===== config.mk =====
export PLATFORM = ihp-sg13g2
export DESIGN_NAME = exec_scheduler_flat
export DESIGN_NICKNAME = d
export VERILOG_FILES = /design/src/rtl/exec_pkg.sv /design/src/rtl/exec_scheduler_if.sv /design/src/rtl/mul_delay_pipe.sv /design/src/rtl/exec_scheduler.sv /design/src/flat_wrapper.sv
export SDC_FILE = /design/constraint.sdc
export NUM_CORES = 1
export LEC_CHECK = 0
export BUFFER_PORTS_ARGS = -buffer_cell sg13g2_buf_2
export CORE_ASPECT_RATIO = 0.9
export CORE_MARGIN = 22
export CORE_UTILIZATION = 35
export CTS_CLUSTER_DIAMETER = 30
export CTS_CLUSTER_SIZE = 4
export DETAILED_ROUTE_END_ITERATION = 8
export PLACE_DENSITY = 0.65
export SLEW_MARGIN = 0
export SYNTH_ARGS = -nofsm -noshare
export SYNTH_HDL_FRONTEND = slang
export SYNTH_SLANG_ARGS = --single-unit

===== constraint.sdc =====
create_clock -name clk -period 1.4 [get_ports clk]
set_input_delay 0.14 -clock clk [delete_from_list [all_inputs] [get_ports clk]]
set_output_delay 0.14 -clock clk [all_outputs]
set_load 0.01 [all_outputs]

===== src/rtl/exec_pkg.sv =====
// Shared types, constants and decode helper for the execute-stage scheduler.
// The build may predefine the `WORD_SIZE, `OPCODE_ALU and `MUL_FUNCT7 macros.
`ifndef WORD_SIZE
`define WORD_SIZE 32
`endif
`ifndef OPCODE_ALU
`define OPCODE_ALU 7'h33
`endif
`ifndef MUL_FUNCT7
`define MUL_FUNCT7 7'h01
`endif

package exec_pkg;
  localparam int         WORD_SIZE_DEF   = `WORD_SIZE;
  localparam int         REG_W_DEF       = 5;
  localparam int         MAX_MUL_LATENCY = 8;
  localparam logic [6:0] OPCODE_ALU      = `OPCODE_ALU;
  localparam logic [6:0] MUL_FUNCT7      = `MUL_FUNCT7;

  typedef enum logic [1:0] {
    IDLE     = 2'd0,
    MUL_BUSY = 2'd1,
    WB_HOLD  = 2'd2
  } state_t;

  typedef struct packed {
    logic                     valid;
    logic [REG_W_DEF-1:0]     rd;
    logic [WORD_SIZE_DEF-1:0] data;
    logic                     zero;
    logic [WORD_SIZE_DEF-1:0] exc;
  } stage_t;

  function automatic logic is_mul(input logic [6:0] opcode, input logic [6:0] funct7);
    return (opcode == OPCODE_ALU) && (funct7 == MUL_FUNCT7);
  endfunction
endpackage


===== src/rtl/exec_scheduler_if.sv =====
// Issue and writeback handshake bundle of the execute stage.
// master = decode/writeback side, slave = exec_scheduler.
interface exec_scheduler_if
  import exec_pkg::*;
#(
  parameter int WORD_SIZE = WORD_SIZE_DEF,
  parameter int REG_W     = REG_W_DEF
);
  logic                 in_valid;
  logic                 in_ready;
  logic [6:0]           in_opcode;
  logic [6:0]           in_funct7;
  logic [2:0]           in_funct3;
  logic [WORD_SIZE-1:0] in_op1;
  logic [WORD_SIZE-1:0] in_op2;
  logic [REG_W-1:0]     in_rd;

  logic                 wb_valid;
  logic                 wb_ready;
  logic [REG_W-1:0]     wb_rd;
  logic [WORD_SIZE-1:0] wb_data;
  logic                 wb_zero;
  logic [WORD_SIZE-1:0] wb_exc;

  modport master (
    output in_valid, in_opcode, in_funct7, in_funct3, in_op1, in_op2, in_rd, wb_ready,
    input  in_ready, wb_valid, wb_rd, wb_data, wb_zero, wb_exc
  );

  modport slave (
    input  in_valid, in_opcode, in_funct7, in_funct3, in_op1, in_op2, in_rd, wb_ready,
    output in_ready, wb_valid, wb_rd, wb_data, wb_zero, wb_exc
  );
endinterface


===== src/rtl/mul_delay_pipe.sv =====
// Shift register of captured MUL results; en advances, clr kills every stage.
// busy_next predicts occupancy after the coming edge for the scheduler FSM.
module mul_delay_pipe
  import exec_pkg::*;
#(
  parameter int DEPTH = 4
) (
  input  logic   clk,
  input  logic   rst_n,
  input  logic   en,
  input  logic   clr,
  input  stage_t d,
  output stage_t q,
  output logic   busy,
  output logic   busy_next
);
  stage_t [DEPTH-1:0] stages;

  // NOTE: the stage array is small, so every field is reset, not just valid.
  always_ff @(posedge clk or negedge rst_n) begin
    if (!rst_n) begin
      stages <= '0;
    end else if (clr) begin
      for (int i = 0; i < DEPTH; i++) stages[i].valid <= 1'b0;
    end else if (en) begin
      stages[0] <= d;
      for (int i = 1; i < DEPTH; i++) stages[i] <= stages[i-1];
    end
  end

  // NOTE: outputs get a default before any conditional update, so no latch.
  always_comb begin
    busy      = 1'b0;
    busy_next = d.valid;
    for (int i = 0; i < DEPTH; i++)     busy      = busy | stages[i].valid;
    for (int i = 0; i < DEPTH - 1; i++) busy_next = busy_next | stages[i].valid;
    if (!en) busy_next = busy;
    if (clr) busy_next = 1'b0;
  end

  assign q = stages[DEPTH-1];
endmodule


===== src/rtl/exec_scheduler.sv =====
// Execute-stage scheduler: drives the shared ALU, delays MULs, completes in order.
// Define EXEC_SCHED_PERF_EN to add saturating stall/MUL/hold performance counters.
module exec_scheduler
  import exec_pkg::*;
#(
  parameter int WORD_SIZE   = WORD_SIZE_DEF,
  parameter int MUL_LATENCY = 5,
  parameter int REG_W       = REG_W_DEF
) (
  input  logic                 clk,
  input  logic                 rst_n,
  input  logic                 flush,
  exec_scheduler_if.slave      bus,
  output logic [6:0]           alu_opcode,
  output logic [6:0]           alu_funct7,
  output logic [2:0]           alu_funct3,
  output logic [WORD_SIZE-1:0] alu_in1,
  output logic [WORD_SIZE-1:0] alu_in2,
  input  logic [WORD_SIZE-1:0] alu_out,
  input  logic                 alu_zero,
  input  logic [WORD_SIZE-1:0] alu_exc
`ifdef EXEC_SCHED_PERF_EN
  ,
  output logic [31:0]          perf_stall_cycles,
  output logic [31:0]          perf_mul_count,
  output logic [31:0]          perf_hold_cycles
`endif
);
  // The wb register is the final MUL stage, so the pipe holds one stage fewer.
  localparam int PIPE_DEPTH = (MUL_LATENCY < 2)               ? 1 :
                              (MUL_LATENCY > MAX_MUL_LATENCY) ? MAX_MUL_LATENCY - 1 :
                                                                MUL_LATENCY - 1;

  state_t state;
  stage_t sample, pipe_d, pipe_q, wb_q;
  logic   advance, mul_op, in_ready_c, accept, mul_busy, mul_busy_next;

  assign alu_opcode = bus.in_opcode;
  assign alu_funct7 = bus.in_funct7;
  assign alu_funct3 = bus.in_funct3;
  assign alu_in1    = bus.in_op1;
  assign alu_in2    = bus.in_op2;

  assign advance    = !wb_q.valid || bus.wb_ready;
  assign mul_op     = is_mul(bus.in_opcode, bus.in_funct7);
  // A non-MUL waits for the pipe to drain so results never overtake a MUL.
  assign in_ready_c = advance && !flush && !(!mul_op && mul_busy);
  assign accept     = bus.in_valid && in_ready_c;

  always_comb begin
    sample.valid = 1'b1;
    sample.rd    = bus.in_rd;
    sample.data  = alu_out;
    sample.zero  = alu_zero;
    sample.exc   = alu_exc;
    pipe_d       = sample;
    pipe_d.valid = accept && mul_op;
  end

  mul_delay_pipe #(.DEPTH(PIPE_DEPTH)) u_mul_pipe (
    .clk       (clk),
    .rst_n     (rst_n),
    .en        (advance),
    .clr       (flush),
    .d         (pipe_d),
    .q         (pipe_q),
    .busy      (mul_busy),
    .busy_next (mul_busy_next)
  );

  always_ff @(posedge clk or negedge rst_n) begin
    if (!rst_n) begin
      wb_q  <= '0;
      state <= IDLE;
    end else if (flush) begin
      wb_q.valid <= 1'b0;
      state      <= IDLE;
    end else begin
      if (advance) begin
        if (pipe_q.valid)          wb_q       <= pipe_q;
        else if (accept && !mul_op) wb_q       <= sample;
        else                        wb_q.valid <= 1'b0;
      end
      if (!advance)           state <= WB_HOLD;
      else if (mul_busy_next) state <= MUL_BUSY;
      else                    state <= IDLE;
    end
  end

  assign bus.in_ready = in_ready_c;
  assign bus.wb_valid = wb_q.valid;
  assign bus.wb_rd    = wb_q.rd;
  assign bus.wb_data  = wb_q.data;
  assign bus.wb_zero  = wb_q.zero;
  assign bus.wb_exc   = wb_q.exc;

`ifdef EXEC_SCHED_PERF_EN
  function automatic logic [31:0] sat_inc(input logic [31:0] v);
    return (v == 32'hFFFF_FFFF) ? v : v + 32'd1;
  endfunction

  always_ff @(posedge clk or negedge rst_n) begin
    if (!rst_n) begin
      perf_stall_cycles <= '0;
      perf_mul_count    <= '0;
      perf_hold_cycles  <= '0;
    end else begin
      if (bus.in_valid && !in_ready_c) perf_stall_cycles <= sat_inc(perf_stall_cycles);
      if (accept && mul_op)            perf_mul_count    <= sat_inc(perf_mul_count);
      if (state == WB_HOLD)            perf_hold_cycles  <= sat_inc(perf_hold_cycles);
    end
  end
`endif
endmodule


===== src/flat_wrapper.sv =====
// flat-port wrapper written by rule: the top's interface ports become plain ports
module exec_scheduler_flat import exec_pkg::*;
#(
  parameter int WORD_SIZE   = WORD_SIZE_DEF,
  parameter int MUL_LATENCY = 5,
  parameter int REG_W       = REG_W_DEF
)
  (clk, rst_n, flush, alu_opcode, alu_funct7, alu_funct3, alu_in1, alu_in2, alu_out, alu_zero, alu_exc, bus_in_valid, bus_in_opcode, bus_in_funct7, bus_in_funct3, bus_in_op1, bus_in_op2, bus_in_rd, bus_wb_ready, bus_in_ready, bus_wb_valid, bus_wb_rd, bus_wb_data, bus_wb_zero, bus_wb_exc);
  exec_scheduler_if #(.WORD_SIZE(WORD_SIZE), .REG_W(REG_W)) bus_i ();
  input  logic clk;
  input  logic rst_n;
  input  logic flush;
  output logic [6:0] alu_opcode;
  output logic [6:0] alu_funct7;
  output logic [2:0] alu_funct3;
  output logic [WORD_SIZE-1:0] alu_in1;
  output logic [WORD_SIZE-1:0] alu_in2;
  input  logic [WORD_SIZE-1:0] alu_out;
  input  logic alu_zero;
  input  logic [WORD_SIZE-1:0] alu_exc;
  input wire logic [$bits(bus_i.in_valid)-1:0] bus_in_valid;
  input wire logic [$bits(bus_i.in_opcode)-1:0] bus_in_opcode;
  input wire logic [$bits(bus_i.in_funct7)-1:0] bus_in_funct7;
  input wire logic [$bits(bus_i.in_funct3)-1:0] bus_in_funct3;
  input wire logic [$bits(bus_i.in_op1)-1:0] bus_in_op1;
  input wire logic [$bits(bus_i.in_op2)-1:0] bus_in_op2;
  input wire logic [$bits(bus_i.in_rd)-1:0] bus_in_rd;
  input wire logic [$bits(bus_i.wb_ready)-1:0] bus_wb_ready;
  output wire logic [$bits(bus_i.in_ready)-1:0] bus_in_ready;
  output wire logic [$bits(bus_i.wb_valid)-1:0] bus_wb_valid;
  output wire logic [$bits(bus_i.wb_rd)-1:0] bus_wb_rd;
  output wire logic [$bits(bus_i.wb_data)-1:0] bus_wb_data;
  output wire logic [$bits(bus_i.wb_zero)-1:0] bus_wb_zero;
  output wire logic [$bits(bus_i.wb_exc)-1:0] bus_wb_exc;
  assign bus_i.in_valid = bus_in_valid;
  assign bus_i.in_opcode = bus_in_opcode;
  assign bus_i.in_funct7 = bus_in_funct7;
  assign bus_i.in_funct3 = bus_in_funct3;
  assign bus_i.in_op1 = bus_in_op1;
  assign bus_i.in_op2 = bus_in_op2;
  assign bus_i.in_rd = bus_in_rd;
  assign bus_i.wb_ready = bus_wb_ready;
  assign bus_in_ready = bus_i.in_ready;
  assign bus_wb_valid = bus_i.wb_valid;
  assign bus_wb_rd = bus_i.wb_rd;
  assign bus_wb_data = bus_i.wb_data;
  assign bus_wb_zero = bus_i.wb_zero;
  assign bus_wb_exc = bus_i.wb_exc;
  exec_scheduler #(.WORD_SIZE(WORD_SIZE), .MUL_LATENCY(MUL_LATENCY), .REG_W(REG_W)) u_core (.clk(clk), .rst_n(rst_n), .flush(flush), .bus(bus_i), .alu_opcode(alu_opcode), .alu_funct7(alu_funct7), .alu_funct3(alu_funct3), .alu_in1(alu_in1), .alu_in2(alu_in2), .alu_out(alu_out), .alu_zero(alu_zero), .alu_exc(alu_exc));
endmodule

After elaboration in Yosys (flattened, before gate mapping). Cells that the tools add are included.

Equal/unequal tests: 2. Muxes and demuxes: 10. Bitwise operators: 4. Reductions and logical operators: 16.

Operators by type and width (number): $mux W284 (1); $mux W71 (2); $mux W70 (1); $eq A7 B1 Y1 const B (1); $eq A7 B6 Y1 const B (1); $logic_and A1 B1 Y1 (7); $mux W1 (6); $logic_not A1 Y1 (4); $reduce_bool A2 Y1 (2); $or A1 B1 Y1 (3); $reduce_and A3 Y1 (1); $reduce_and A2 Y1 (1); $logic_or A1 B1 Y1 (1); $not A1 Y1 (1).

Register bits: 355. Bits of input ports: 156. Output and inout bits: 153.

Logic depth before layout (Yosys ltp). Gate-level depths: netlist of run 1.

Depth after elaboration: 12. Mapped depth: 7. Depth with buffers taken out: 4.

Modules after synthesis. From an unflattened synthesis of run 1, not the netlist that was laid out.

Cells, all modules: 1196. Area total of the unflattened synthesis: 28743.7 um^2.

Modules (own cells, without submodules): mul_delay_pipe (times used 1, cells an instance 684, area each 20822.1 um^2, sequential area each 13912.8 um^2); exec_scheduler (times used 1, cells an instance 512, area each 7921.7 um^2, sequential area each 3478.2 um^2).

Worst setup path after synthesis of run 1. No wires, ideal clock.

Path type: input -> register. Start: input port bus_in_funct7[1]. End: register u_core.wb_q, in the netlist u_core.bus.wb_data[10]. Arrival: 1.008 ns. Required time: 1.277 ns. Slack: 0.269 ns. Stages on the path: 6. Buffers on the path: 2. Cell sequence: nor4_2 > nand4_1 > o21ai_1 > buf_8 > buf_8 > mux2_2.

Word-level cells in the longest chain between the ends: 10.

Ends and longest elaborated chain: from (decl) (RTL line flat_wrapper.sv:23) `input wire logic [$bits(bus_i.in_funct7)-1:0] bus_in_funct7;`; $eq A7 B1 Y1 (*) (RTL line exec_pkg.sv:35) `return (opcode == OPCODE_ALU) && (funct7 == MUL_FUNCT7);`; $logic_and A1 B1 Y1 (*) (RTL line exec_pkg.sv:35); $logic_not A1 Y1 (*) (RTL line exec_scheduler.sv:47, exec_scheduler.sv:81); $logic_and A1 B1 Y1 (RTL line exec_scheduler.sv:47) `assign in_ready_c = advance && !flush && !(!mul_op && mul_busy);`; $logic_not A1 Y1 (RTL line exec_scheduler.sv:47); $logic_and A1 B1 Y1 (RTL line exec_scheduler.sv:47); $logic_and A1 B1 Y1 (RTL line exec_scheduler.sv:48) `assign accept = bus.in_valid && in_ready_c;`; $logic_and A1 B1 Y1 (*) (RTL line exec_scheduler.sv:81) `else if (accept && !mul_op) wb_q <= sample;`; $reduce_bool A2 Y1 (no line) (*); $reduce_and A3 Y1 (no line) (*); to (signal assigned) (RTL line exec_scheduler.sv:80) `if (pipe_q.valid) wb_q <= pipe_q;`; to (signal assigned) (RTL line exec_scheduler.sv:81); to (decl) (RTL line exec_scheduler.sv:35) `stage_t sample, pipe_d, pipe_q, wb_q;`.

Every way passes the cells marked *; elsewhere a longest branch is shown, timed or not. A chain may end at the register's enable or synchronous reset.

Final worst setup path of run 1.
Start: register u_core.u_mul_pipe.stages, in the netlist u_core.u_mul_pipe.q[70]. End: register u_core.wb_q, in the netlist u_core.bus.wb_exc[13].

Word-level cells in the longest chain between the ends: 8.

Ends and longest elaborated chain: from (decl) (RTL line mul_delay_pipe.sv:17) `stage_t [DEPTH-1:0] stages;`; $or A1 B1 Y1 (RTL line mul_delay_pipe.sv:35) `for (int i = 0; i < DEPTH; i++) busy = busy | stages[i].valid;`; $logic_and A1 B1 Y1 (RTL line exec_scheduler.sv:47); $logic_not A1 Y1 (RTL line exec_scheduler.sv:47); $logic_and A1 B1 Y1 (RTL line exec_scheduler.sv:47); $logic_and A1 B1 Y1 (RTL line exec_scheduler.sv:48); $logic_and A1 B1 Y1 (RTL line exec_scheduler.sv:81); $reduce_bool A2 Y1 (no line); $reduce_and A3 Y1 (no line).

Several ways; a longest one is shown, not always the timed one.

==> metrics, run 1 <==
synth cell count leaders mux2_1, dfrbpq_1, buf_1; register bit total from synthesis 355; Pre-Repair DR Iteration Count 4; Pwr Density 1048 mW/mm^2; IO Port Bufs 174; CTS tree done; Crit Path Category reg -> reg; Slew HR 0.9050; Syn Nets 1,095; Synth area leaders dfrbpq_1, mux2_1, mux2_2, buf_1, buf_2; Seq/Total Area, Yosys 0.6544; H-tree depth 4; clock buffer count from CTS 121; sequential share of power 0.454; cell leakage power 2808 nW; Post-Syn Instances 939; Max Buffers Root-to-Sink 3; CP Cell Sequence or4_1, nor4_1, o21ai_1, buf_2, buf_8, buf_1, mux2_2; Hold Path Depth 2; Crit path max-delay family simple AND/OR/NAND/NOR gates; r2r startpoint u_core.u_mul_pipe.q[70]$_DFFE_PN0P_; Hold Path Class in -> reg; Vias 8,301; CP max stage cell or4_1; Distinct cells, synth 20; worst clock skew 0.01129 ns; Worst R2R Path Depth 7; initial core utilization 0.3566; Die ar. 0.1021 mm^2; Syn Area/Cell 28.30 um^2; clock root cell buf_16; CP Depth 7; Hold Path End u_core.u_mul_pipe.stages[58]$_DFFE_PN0P_; switch share 0.1621; antenna diode count 0; Ports 309; DPL Wire Length 31,650 um; setup total negative slack 0 ns; Synth Cell Area 0.02658 mm^2; Syn-to-layout area delta 35.70%; Fmax 0.7431 GHz; Final Wtd Congestion 0.5503; Die H 305.4 um; Max VDD drop 0.01066 V; internal power 31.65 mW; fin nets 1,501; Hold Startpoint alu_out[25]; first-pass GRT wire length 68,660 um; initial antenna violation count 0; fillers 3,838; critical path capture point type flop; # placed instances 1,152; switching pwr 6.124 mW; Routed Antenna Nets 0; global-route usage over all layers 0.05723; critical path data required time 1.61 ns; fin util 0.4839; # setup viols final 0; final count of pins violating max slew 0; Initial DRC Count 244; CP bufs+invs 3; largest area contributor in the netlist dfrbpq_1; predominant post-synthesis flop cell dfrbpq_1; combinational power share 0.072; Die W 334.5 um; violated checks fanout limit; reg2reg setup slack 0.05 ns; area of the multi-input gates 0.008032 mm^2; status finished, violations left; Post-Route WL 44,030 um; final cell count without fillers 1,394; share of the synthesized area in the top cell type 0.6544; Worst setup SP type flop; Final min period 1.346 ns; clk slew on worst S/H paths 0.02 ns; Setup Buffers After CTS 0; YS warnings 1; post-DR wirelength/cell 31.59 um; max-fanout violation count 1; Clock Latency Late Sink 0.34 ns; Worst-Margin Slew 0.2382 ns; max-cap check violation count 0; tap cells 0; Placeable Area 0.07452 mm^2; WP data arrival 1.55 ns; crit-path max cell delay 0.26 ns; drt drc 0; row count 68; CTS Sinks 355; Hold Violations, Final 0; most frequent cell after synthesis mux2_1; clock power share 0.474; total grt overflow 0; R2R Path End u_core.bus.wb_exc[13]$_DFFE_PN0P_; CP max FO 8; vias in the first global route 9,710; register area 0.01739 mm^2; final worst path period share 0.9613; Vias per Instance 5.955; largest net degree at the start of global routing 17; share of layout cells above drive strength 1 0.3242
-- registers in the layout, indices dropped and copies added (netlist names) --
| name | count |
|---|---|
| u_core.u_mul_pipe.stages | 213 |
| u_core.u_mul_pipe.q | 71 |
| u_core.bus.wb_data | 32 |
| u_core.bus.wb_exc | 32 |
| u_core.bus.wb_rd | 5 |
| u_core.bus.wb_valid | 1 |
| u_core.bus.wb_zero | 1 |
-- power groups by stage --
stage          Clock (mW)  Sequential, mW  Combinational, mW
5_1_grt              18.5            17.3               2.97
2_1_floorplan           0            17.0               1.76
3_3_place_gp            0            17.2               2.57
3_5_place_dp            0            17.2               2.62
6_report             17.9            17.1               2.73
4_1_cts              18.1            17.2               2.78
-- kinds of logic (layout without fill, tap and decap cells) --
| family | Yosys count | after routing | synth area share |
|---|---|---|---|
| mux | 420 | 420 | 0.2905 |
| compound gates | 8 | 8 | 0.002731 |
| simple gates | 24 | 24 | 0.008739 |
| flops | 355 | 355 | 0.6544 |
| buf+inv | 132 | 587 | 0.04363 |
-- final cells by class --
type | count | share of cell area
Clock buffer | 129 | 0.1623
Clock inverter | 43 | 0.007396
Inverter | 2 | 0.0003019
Multi-Input combinational cell | 452 | 0.2227
Sequential cell | 355 | 0.4822
Timing Repair Buffer | 413 | 0.1251
-- how the worst max path moves through the flow --
| stage | start | endpoint | slack, ns |
|---|---|---|---|
| 2_1_floorplan | bus_in_funct7[1] | u_core.bus.wb_data[10]$_DFFE_PN0P_ | 0.27 |
| 3_5_place_dp | bus_in_funct7[1] | u_core.bus.wb_rd[3]$_DFFE_PN0P_ | -0.18 |
| 5_1_grt | u_core.u_mul_pipe.q[70]$_DFFE_PN0P_ | u_core.bus.wb_exc[13]$_DFFE_PN0P_ | -0.02 |
| 6_report | u_core.u_mul_pipe.q[70]$_DFFE_PN0P_ | u_core.bus.wb_exc[13]$_DFFE_PN0P_ | 0.05 |
| 4_1_cts | flush | bus_in_ready | 0.0002 |
| 3_3_place_gp | bus_in_funct7[1] | u_core.bus.wb_data[31]$_DFFE_PN0P_ | -0.13 |
-- cells in the final DEF, fill, tap and decap left out, types with 2 or more instances in the layout --
cell and n:
mux2_1 365, dfrbpq_1 355, buf_2 212, buf_16 132, buf_1 97, dlygate4sd3_1 70, mux2_2 55, inv_1 27
inv_2 18, buf_8 17, buf_4 14, nand2_1 7, a21oi_1 5, nor2_1 3, o21ai_1 3, nor2b_1 2
nand4_1 2, nand2b_1 2
-- per-stage QoR --
| stage | hold WS (ns) | setup slack [ns] | power [mW] | cell area (um^2) |
|---|---|---|---|---|
| 2_1_floorplan | 0.2370 | 0.2687 | 18.78 | 26580 |
| 3_3_place_gp | 0.2800 | -0.1350 | 19.77 | 28780 |
| 3_5_place_dp | 0.2800 | -0.1759 | 19.86 | 28780 |
| 4_1_cts | 0.006219 | 0.0002215 | 38.01 | 36050 |
| 5_1_grt | 0.001129 | -0.01921 | 38.83 | 36060 |
| 6_report | 0.03999 | 0.05421 | 37.78 | 36060 |
-- metal layers --
layer / GRT usage / routed length (um) / up-vias
Metal1: - / - / 4429
Metal2: 0.1354 / 23740 / 3826
Metal3: 0.09616 / 20090 / 46
Metal4: 0.001127 / 207 / 0
Metal5: 0 / 0 / -
-- worst register-to-register path, stage delays in order, from the launching register on --
cell	delay, ns
dfrbpq_1	0.21
or4_1	0.26
nor4_1	0.17
o21ai_1	0.11
buf_2	0.12
buf_8	0.10
buf_1	0.10
mux2_2	0.15
-- timing repair --
item / CTS / global route
gates resized for setup: 2 / 2
hold buffers: 70 / 0
hold endpoints to repair: 131 / 0
pin swaps: 0 / 0
setup endpoints to repair: 1 / 1
(Power assumes the default switching activity.)
==> run 2, diff against run 1 <==
--- a/config.mk
+++ b/config.mk
@@ -6,7 +6,7 @@
 export NUM_CORES = 1
 export LEC_CHECK = 0
 export BUFFER_PORTS_ARGS = -buffer_cell sg13g2_buf_2
-export CORE_ASPECT_RATIO = 0.9
+export CORE_ASPECT_RATIO = 0.5
 export CORE_MARGIN = 22
 export CORE_UTILIZATION = 35
 export CTS_CLUSTER_DIAMETER = 30
==> metrics, run 2 (same netlist as run 1, synthesis figures left out) <==
Routed Antenna Nets 0 (unchanged); max-cap check violation count 0 (unchanged); Metal4 wire length 375 um (+81%); antenna diode count 0 (unchanged); final worst path period share 0.9235 (-0.03778); Clock Latency Late Sink 0.32 ns (-0.02 ns); worst clock skew 0.009336 ns (-0.001954 ns); row count 51 (-25%); crit-path max cell delay 0.37 ns (+0.11 ns); Hold Violations, Final 0 (unchanged); Placeable Area 0.07505 mm^2 (+0.70%); combinational power share 0.071 (about the same); Post-Route WL 45,230 um (+2.7%); Final min period 1.293 ns (-0.05289 ns); most frequent cells in the layout mux2_1, dfrbpq_1, buf_2, buf_16, buf_1; internal power 31.55 mW (-0.33%); RSZ-0062 raised after global routing no; Metal3 routed WL 16,860 um (-16%); Syn-to-layout area delta 32.33%; initial antenna violation count 0 (unchanged); Metal2 wire length 28,000 um (+18%); Initial DRC Count 336 (+38%); CTS tree done; Ports 309 (unchanged); CP max FO 8 (unchanged); largest net degree at the start of global routing 17 (unchanged); Die W 433.7 um (+30%); vias in the first global route 9,485 (-2.3%); critical path data required time 1.26 ns (-0.35 ns); # setup viols final 0 (unchanged); clk slew on worst S/H paths 0.02 ns (about the same); Crit Path Category in -> out; cell leakage power 2885 nW (+2.7%); global-route usage over all layers 0.05641 (-0.0008194); Die H 238.8 um (-22%); CP max stage cell dlygate4sd3_1; clock power share 0.474 (about the same); Slew HR 0.9040 (-0.001026); Pwr Density 1072 mW/mm^2 (+2.4%); fin nets 1,446 (-3.7%); share of layout cells above drive strength 1 0.3268 (+0.002590); switch share 0.1634 (+0.001308); total power 37.71 mW (-0.17%); DPL Wire Length 33,110 um (+4.6%); switching pwr 6.162 mW (+0.64%); violated checks fanout limit; most used cell, CP buf_2; max-fanout violation count 1 (unchanged); CP Cell Sequence dlygate4sd3_1, buf_2, nor2_1, buf_1, and2_1, buf_2; register with the most flip-flops u_core.u_mul_pipe.stages; Max Buffers Root-to-Sink 3 (unchanged); initial core utilization 0.3541 (-0.002492); max reg flops 213 (unchanged); post-DR wirelength/cell 33.91 um (+7.3%); Final Wtd Congestion 0.4691 (-15%); tap cells 0 (unchanged); Hold Path Class in -> reg; IO Port Bufs 174 (unchanged); Die ar. 0.1036 mm^2 (+1.4%); Max VDD drop 0.02442 V (+130%); sequential share of power 0.456 (+0.002); Worst-Margin Slew 0.2407 ns (+0.002572 ns); first-pass GRT wire length 70,180 um (+2.2%); clock root cell buf_16; final count of pins violating max slew 0 (unchanged); total grt overflow 0 (unchanged); drt drc 0 (unchanged); CTS Sinks 355 (unchanged); Worst setup SP type primary input; clock buffer count from CTS 117 (-3.3%); commonest non-fill, non-tap cell in the layout mux2_1; setup total negative slack 0 ns (unchanged); status finished, violations left; Vias 8,165 (-1.6%); H-tree depth 4 (unchanged); WP data arrival 1.15 ns (-0.40 ns); Vias per Instance 6.121 (+2.8%); Fmax 0.7735 GHz (+4.1%); Pre-Repair DR Iteration Count 4 (unchanged); critical path capture point type output pin
[run 2: changes by cell type in the layout (fill, tap and decap cells not counted), sizes merged]
cell	before	now
buf	472	460
dlygate4sd3	70	31
inv	45	36
[run 2: worst paths after layout]
check,endpoint,slack (ns),depth (start not counted),from
hold / removal,u_core.u_mul_pipe.stages[31]$_DFFE_PN0P_,0.02,2,alu_exc[31]
max in group asynchronous,u_core.u_mul_pipe.stages[6]$_DFFE_PN0P_,0.71,4,rst_n
setup / recovery,bus_in_ready,0.11,6,flush
setup reg to reg,u_core.bus.wb_exc[15]$_DFFE_PN0P_,0.11,7,u_core.u_mul_pipe.q[70]$_DFFE_PN0P_
min in group asynchronous,u_core.u_mul_pipe.q[14]$_DFFE_PN0P_,0.12,1,rst_n
hold reg to reg,u_core.u_mul_pipe.q[29]$_DFFE_PN0P_,0.31,1,u_core.u_mul_pipe.stages[171]$_DFFE_PN0P_
[run 2: final cells by class]
class / instances / area (um^2)
inverter: 2 / 10.89
fill: 3905 / 39880
clock buffer: 129 / 5851
multi-input combinational: 452 / 8029
timing repair buffer: 362 / 3680
clock inverter: 34 / 205.0
sequential: 355 / 17390
[run 2: worst max-delay path: cells and delay by family]
kind	cells	cell delay, ns
buf+inv	4	0.76
simple gates	2	0.25
[run 2: repair_timing]
item / in CTS / in global routing
setup endpoints to repair: 0 / 4
endpoints found under the hold margin: 35 / 10
hold buffers: 23 / 8
gates resized for setup: 0 / 2
setup buffers: 0 / 0
[run 2: metrics by stage]
| step | setup WS, ns | hold slack (ns) | std cells | instance area (um^2) | utilization |
|---|---|---|---|---|---|
| after floorplan | 0.2687 | 0.2370 | 939 | 26580 | - |
| after global placement | 0.008635 | 0.2800 | 1140 | 28600 | 0.3811 |
| after detailed placement | 0.004554 | 0.2800 | 1140 | 28600 | 0.3811 |
| after CTS | 0.08578 | 0.0009862 | 1326 | 35030 | 0.4668 |
| after global routing | 0.002645 | 0.00002839 | 1334 | 35170 | 0.4686 |
| final | 0.1071 | 0.02395 | 1334 | 35170 | 0.4686 |
[run 2: routing by layer]
metal,GRT usage,vias to the layer above,part of all wire
Metal2,0.1545,3789,0.62
Metal1,-,4310,-
Metal5,0,-,0
Metal4,0.001335,0,0.0083
Metal3,0.07809,66,0.37
[run 2: power by group through the flow]
stage	logic [mW]	clock network, mW	registers [mW]
final	2.67	17.9	17.2
after global routing	2.91	18.5	17.4
after CTS	2.71	18.0	17.2
after detailed placement	2.62	0	17.3
after global placement	2.56	0	17.2
after floorplan	1.76	0	17.0
==> run 3, diff against run 2 <==
--- a/config.mk
+++ b/config.mk
@@ -8,11 +8,11 @@
 export BUFFER_PORTS_ARGS = -buffer_cell sg13g2_buf_2
 export CORE_ASPECT_RATIO = 0.5
 export CORE_MARGIN = 22
-export CORE_UTILIZATION = 35
+export CORE_UTILIZATION = 45
 export CTS_CLUSTER_DIAMETER = 30
 export CTS_CLUSTER_SIZE = 4
 export DETAILED_ROUTE_END_ITERATION = 8
-export PLACE_DENSITY = 0.65
+export PLACE_DENSITY = 0.78
 export SLEW_MARGIN = 0
 export SYNTH_ARGS = -nofsm -noshare
 export SYNTH_HDL_FRONTEND = slang
==> metrics, run 3 (same netlist as run 1, synthesis figures left out) <==
Ports 309 (unchanged); Worst-Margin Slew 0.2319 ns (-0.008873 ns); CTS Sinks 355 (unchanged); final cell count without fillers 1,289 (-3.4%); Slew HR 0.9075 (+0.003538); Final Wtd Congestion 0.4552 (-3.0%); Vias 8,178 (+0.16%); Vias per Instance 6.344 (+3.7%); max reg flops 213 (unchanged); Initial DRC Count 254 (-24%); vias in the first global route 9,228 (-2.7%); Pwr Density 1044 mW/mm^2 (-2.6%); drt drc 0 (unchanged); total grt overflow 0 (unchanged); post-DR wirelength/cell 34.52 um (+1.8%); Clock Latency Late Sink 0.31 ns (about the same); violated checks fanout limit; critical path data required time 1.59 ns (+0.33 ns); H-tree depth 4 (unchanged); Fmax 0.7577 GHz (-2.0%); worst clock skew 0.007277 ns (-0.002059 ns); fillers 2,565 (-34%); Post-Route WL 44,490 um (-1.6%); tap cells 0 (unchanged); initial core utilization 0.4552 (+0.1011); Syn-to-layout area delta 28.64%; register with the most flip-flops u_core.u_mul_pipe.stages; Worst setup SP type primary input; DPL Wire Length 31,560 um (-4.7%); Die ar. 0.08368 mm^2 (-19%); global-route usage over all layers 0.06896 (+0.01255); Die W 387.7 um (-11%); WHS 0.03576 ns (+0.01181 ns); critical path capture point type flop; CP max FO 8 (unchanged); max-cap check violation count 0 (unchanged); final count of pins violating max slew 0 (unchanged); area of the multi-input gates 0.008043 mm^2 (+0.18%); Crit Path Category in -> reg; # setup viols final 0 (unchanged); Max Buffers Root-to-Sink 3 (unchanged); WP data arrival 1.51 ns (+0.36 ns); Die H 215.8 um (-9.6%); initial antenna violation count 0 (unchanged); clock root cell buf_16; Placeable Area 0.05838 mm^2 (-22%); antenna diode count 0 (unchanged); Final min period 1.320 ns (+0.02686 ns); Pre-Repair DR Iteration Count 4 (unchanged); fin nets 1,431 (-1.0%); commonest non-fill, non-tap cell in the layout mux2_1; Hold Violations, Final 0 (unchanged); max-fanout violation count 1 (unchanged); share of layout cells above drive strength 1 0.3204 (-0.006433); largest net degree at the start of global routing 17 (unchanged); Metal3 routed WL 15,830 um (-6.1%); pre-CTS setup slack 0.06098 ns (+0.05643 ns); status finished, violations left; clk slew on worst S/H paths 0.02 ns (about the same); register area 0.01739 mm^2 (unchanged); Metal2 wire length 27,940 um (-0.19%); # placed instances 1,137 (-0.26%); Metal4 wire length 713 um (+90%); final worst path period share 0.9427 (+0.01919); Hold Path Class in -> reg; final setup margin 0.08024 ns (-0.02686 ns); cell leakage power 1902 nW (-34%); first-pass GRT wire length 68,140 um (-2.9%); clock buffer count from CTS 110 (-6.0%); IO Port Bufs 174 (unchanged); total power 35.70 mW (-5.3%); Routed Antenna Nets 0 (unchanged); Setup Buffers After CTS 0 (unchanged); Max VDD drop 0.007670 V (-69%); CTS tree done; row count 45 (-12%); most frequent cells in the layout mux2_1, dfrbpq_1, buf_2, buf_16, buf_1
==> run 3: cell count changes in the layout (fill, tap and decap cells not counted), moves of 3 or more <==
cell,before,now
buf_16,130,113
buf_2,213,210
buf_4,5,8
dlygate4sd3_1,31,26
inv_1,25,11
inv_2,11,4
==> run 3: critical path, stage by stage <==
cell	delay, ns
dlygate4sd3_1	0.38
buf_2	0.13
nor2_2	0.11
buf_4	0.16
buf_8	0.10
buf_2	0.08
buf_1	0.20
mux2_1	0.21
==> run 3: cell type report <==
type,instances,share of cell area
flip-flops and latches,355,0.5087
multi-input cells,452,0.2353
clock buffers,113,0.1499
repair buffers,354,0.1035
clock inverters,13,0.002282
inverters,2,0.0003184
==> run 3: final timing paths <==
path | from | to | slack [ns] | cells after the start
min in group asynchronous | rst_n | u_core.u_mul_pipe.q[62]$_DFFE_PN0P_ | 0.21 | 2
worst max-delay path | flush | u_core.u_mul_pipe.stages[18]$_DFFE_PN0P_ | 0.08 | 8
worst min-delay path | alu_exc[10] | u_core.u_mul_pipe.stages[10]$_DFFE_PN0P_ | 0.04 | 2
worst min register to register | u_core.u_mul_pipe.stages[87]$_DFFE_PN0P_ | u_core.u_mul_pipe.stages[158]$_DFFE_PN0P_ | 0.31 | 1
worst max register to register | u_core.u_mul_pipe.stages[141]$_DFFE_PN0P_ | u_core.bus.wb_data[18]$_DFFE_PN0P_ | 0.09 | 7
max in group asynchronous | rst_n | u_core.u_mul_pipe.stages[19]$_DFFE_PN0P_ | 0.75 | 4
==> run 3: power by group <==
| group | total, mW | switching [mW] | internal [mW] |
|---|---|---|---|
| Combinational | 2.66 | 0.911 | 1.75 |
| Clock | 15.8 | 4.13 | 11.7 |
| Sequential | 17.2 | 0.820 | 16.4 |
| Total | 35.7 | 5.86 | 29.8 |
==> run 3: routing by layer <==
layer / vias to the layer above / part of all wire / global-route usage
Metal3: 131 / 0.36 / 0.09153
Metal1: 4242 / - / -
Metal5: - / 0 / 0
Metal4: 0 / 0.016 / 0.003122
Metal2: 3805 / 0.63 / 0.1937
==> run 3: what timing repair did <==
action | in CTS | in global routing
hold buffers | 19 | 7
hold endpoints to repair | 26 | 7
cloned | 0 | 0
setup endpoints to repair | 1 | 12
resized for setup | 4 | 3
==> run 3: metrics by stage <==
step	utilization	TNS, ns	instance area, um^2
finish	0.5856	0	34190
global route	0.5856	-0.03505	34190
CTS	0.5833	0	34050
detailed placement	0.4885	0	28520
global placement	0.4884	0	28510
floorplan	-	0	26580
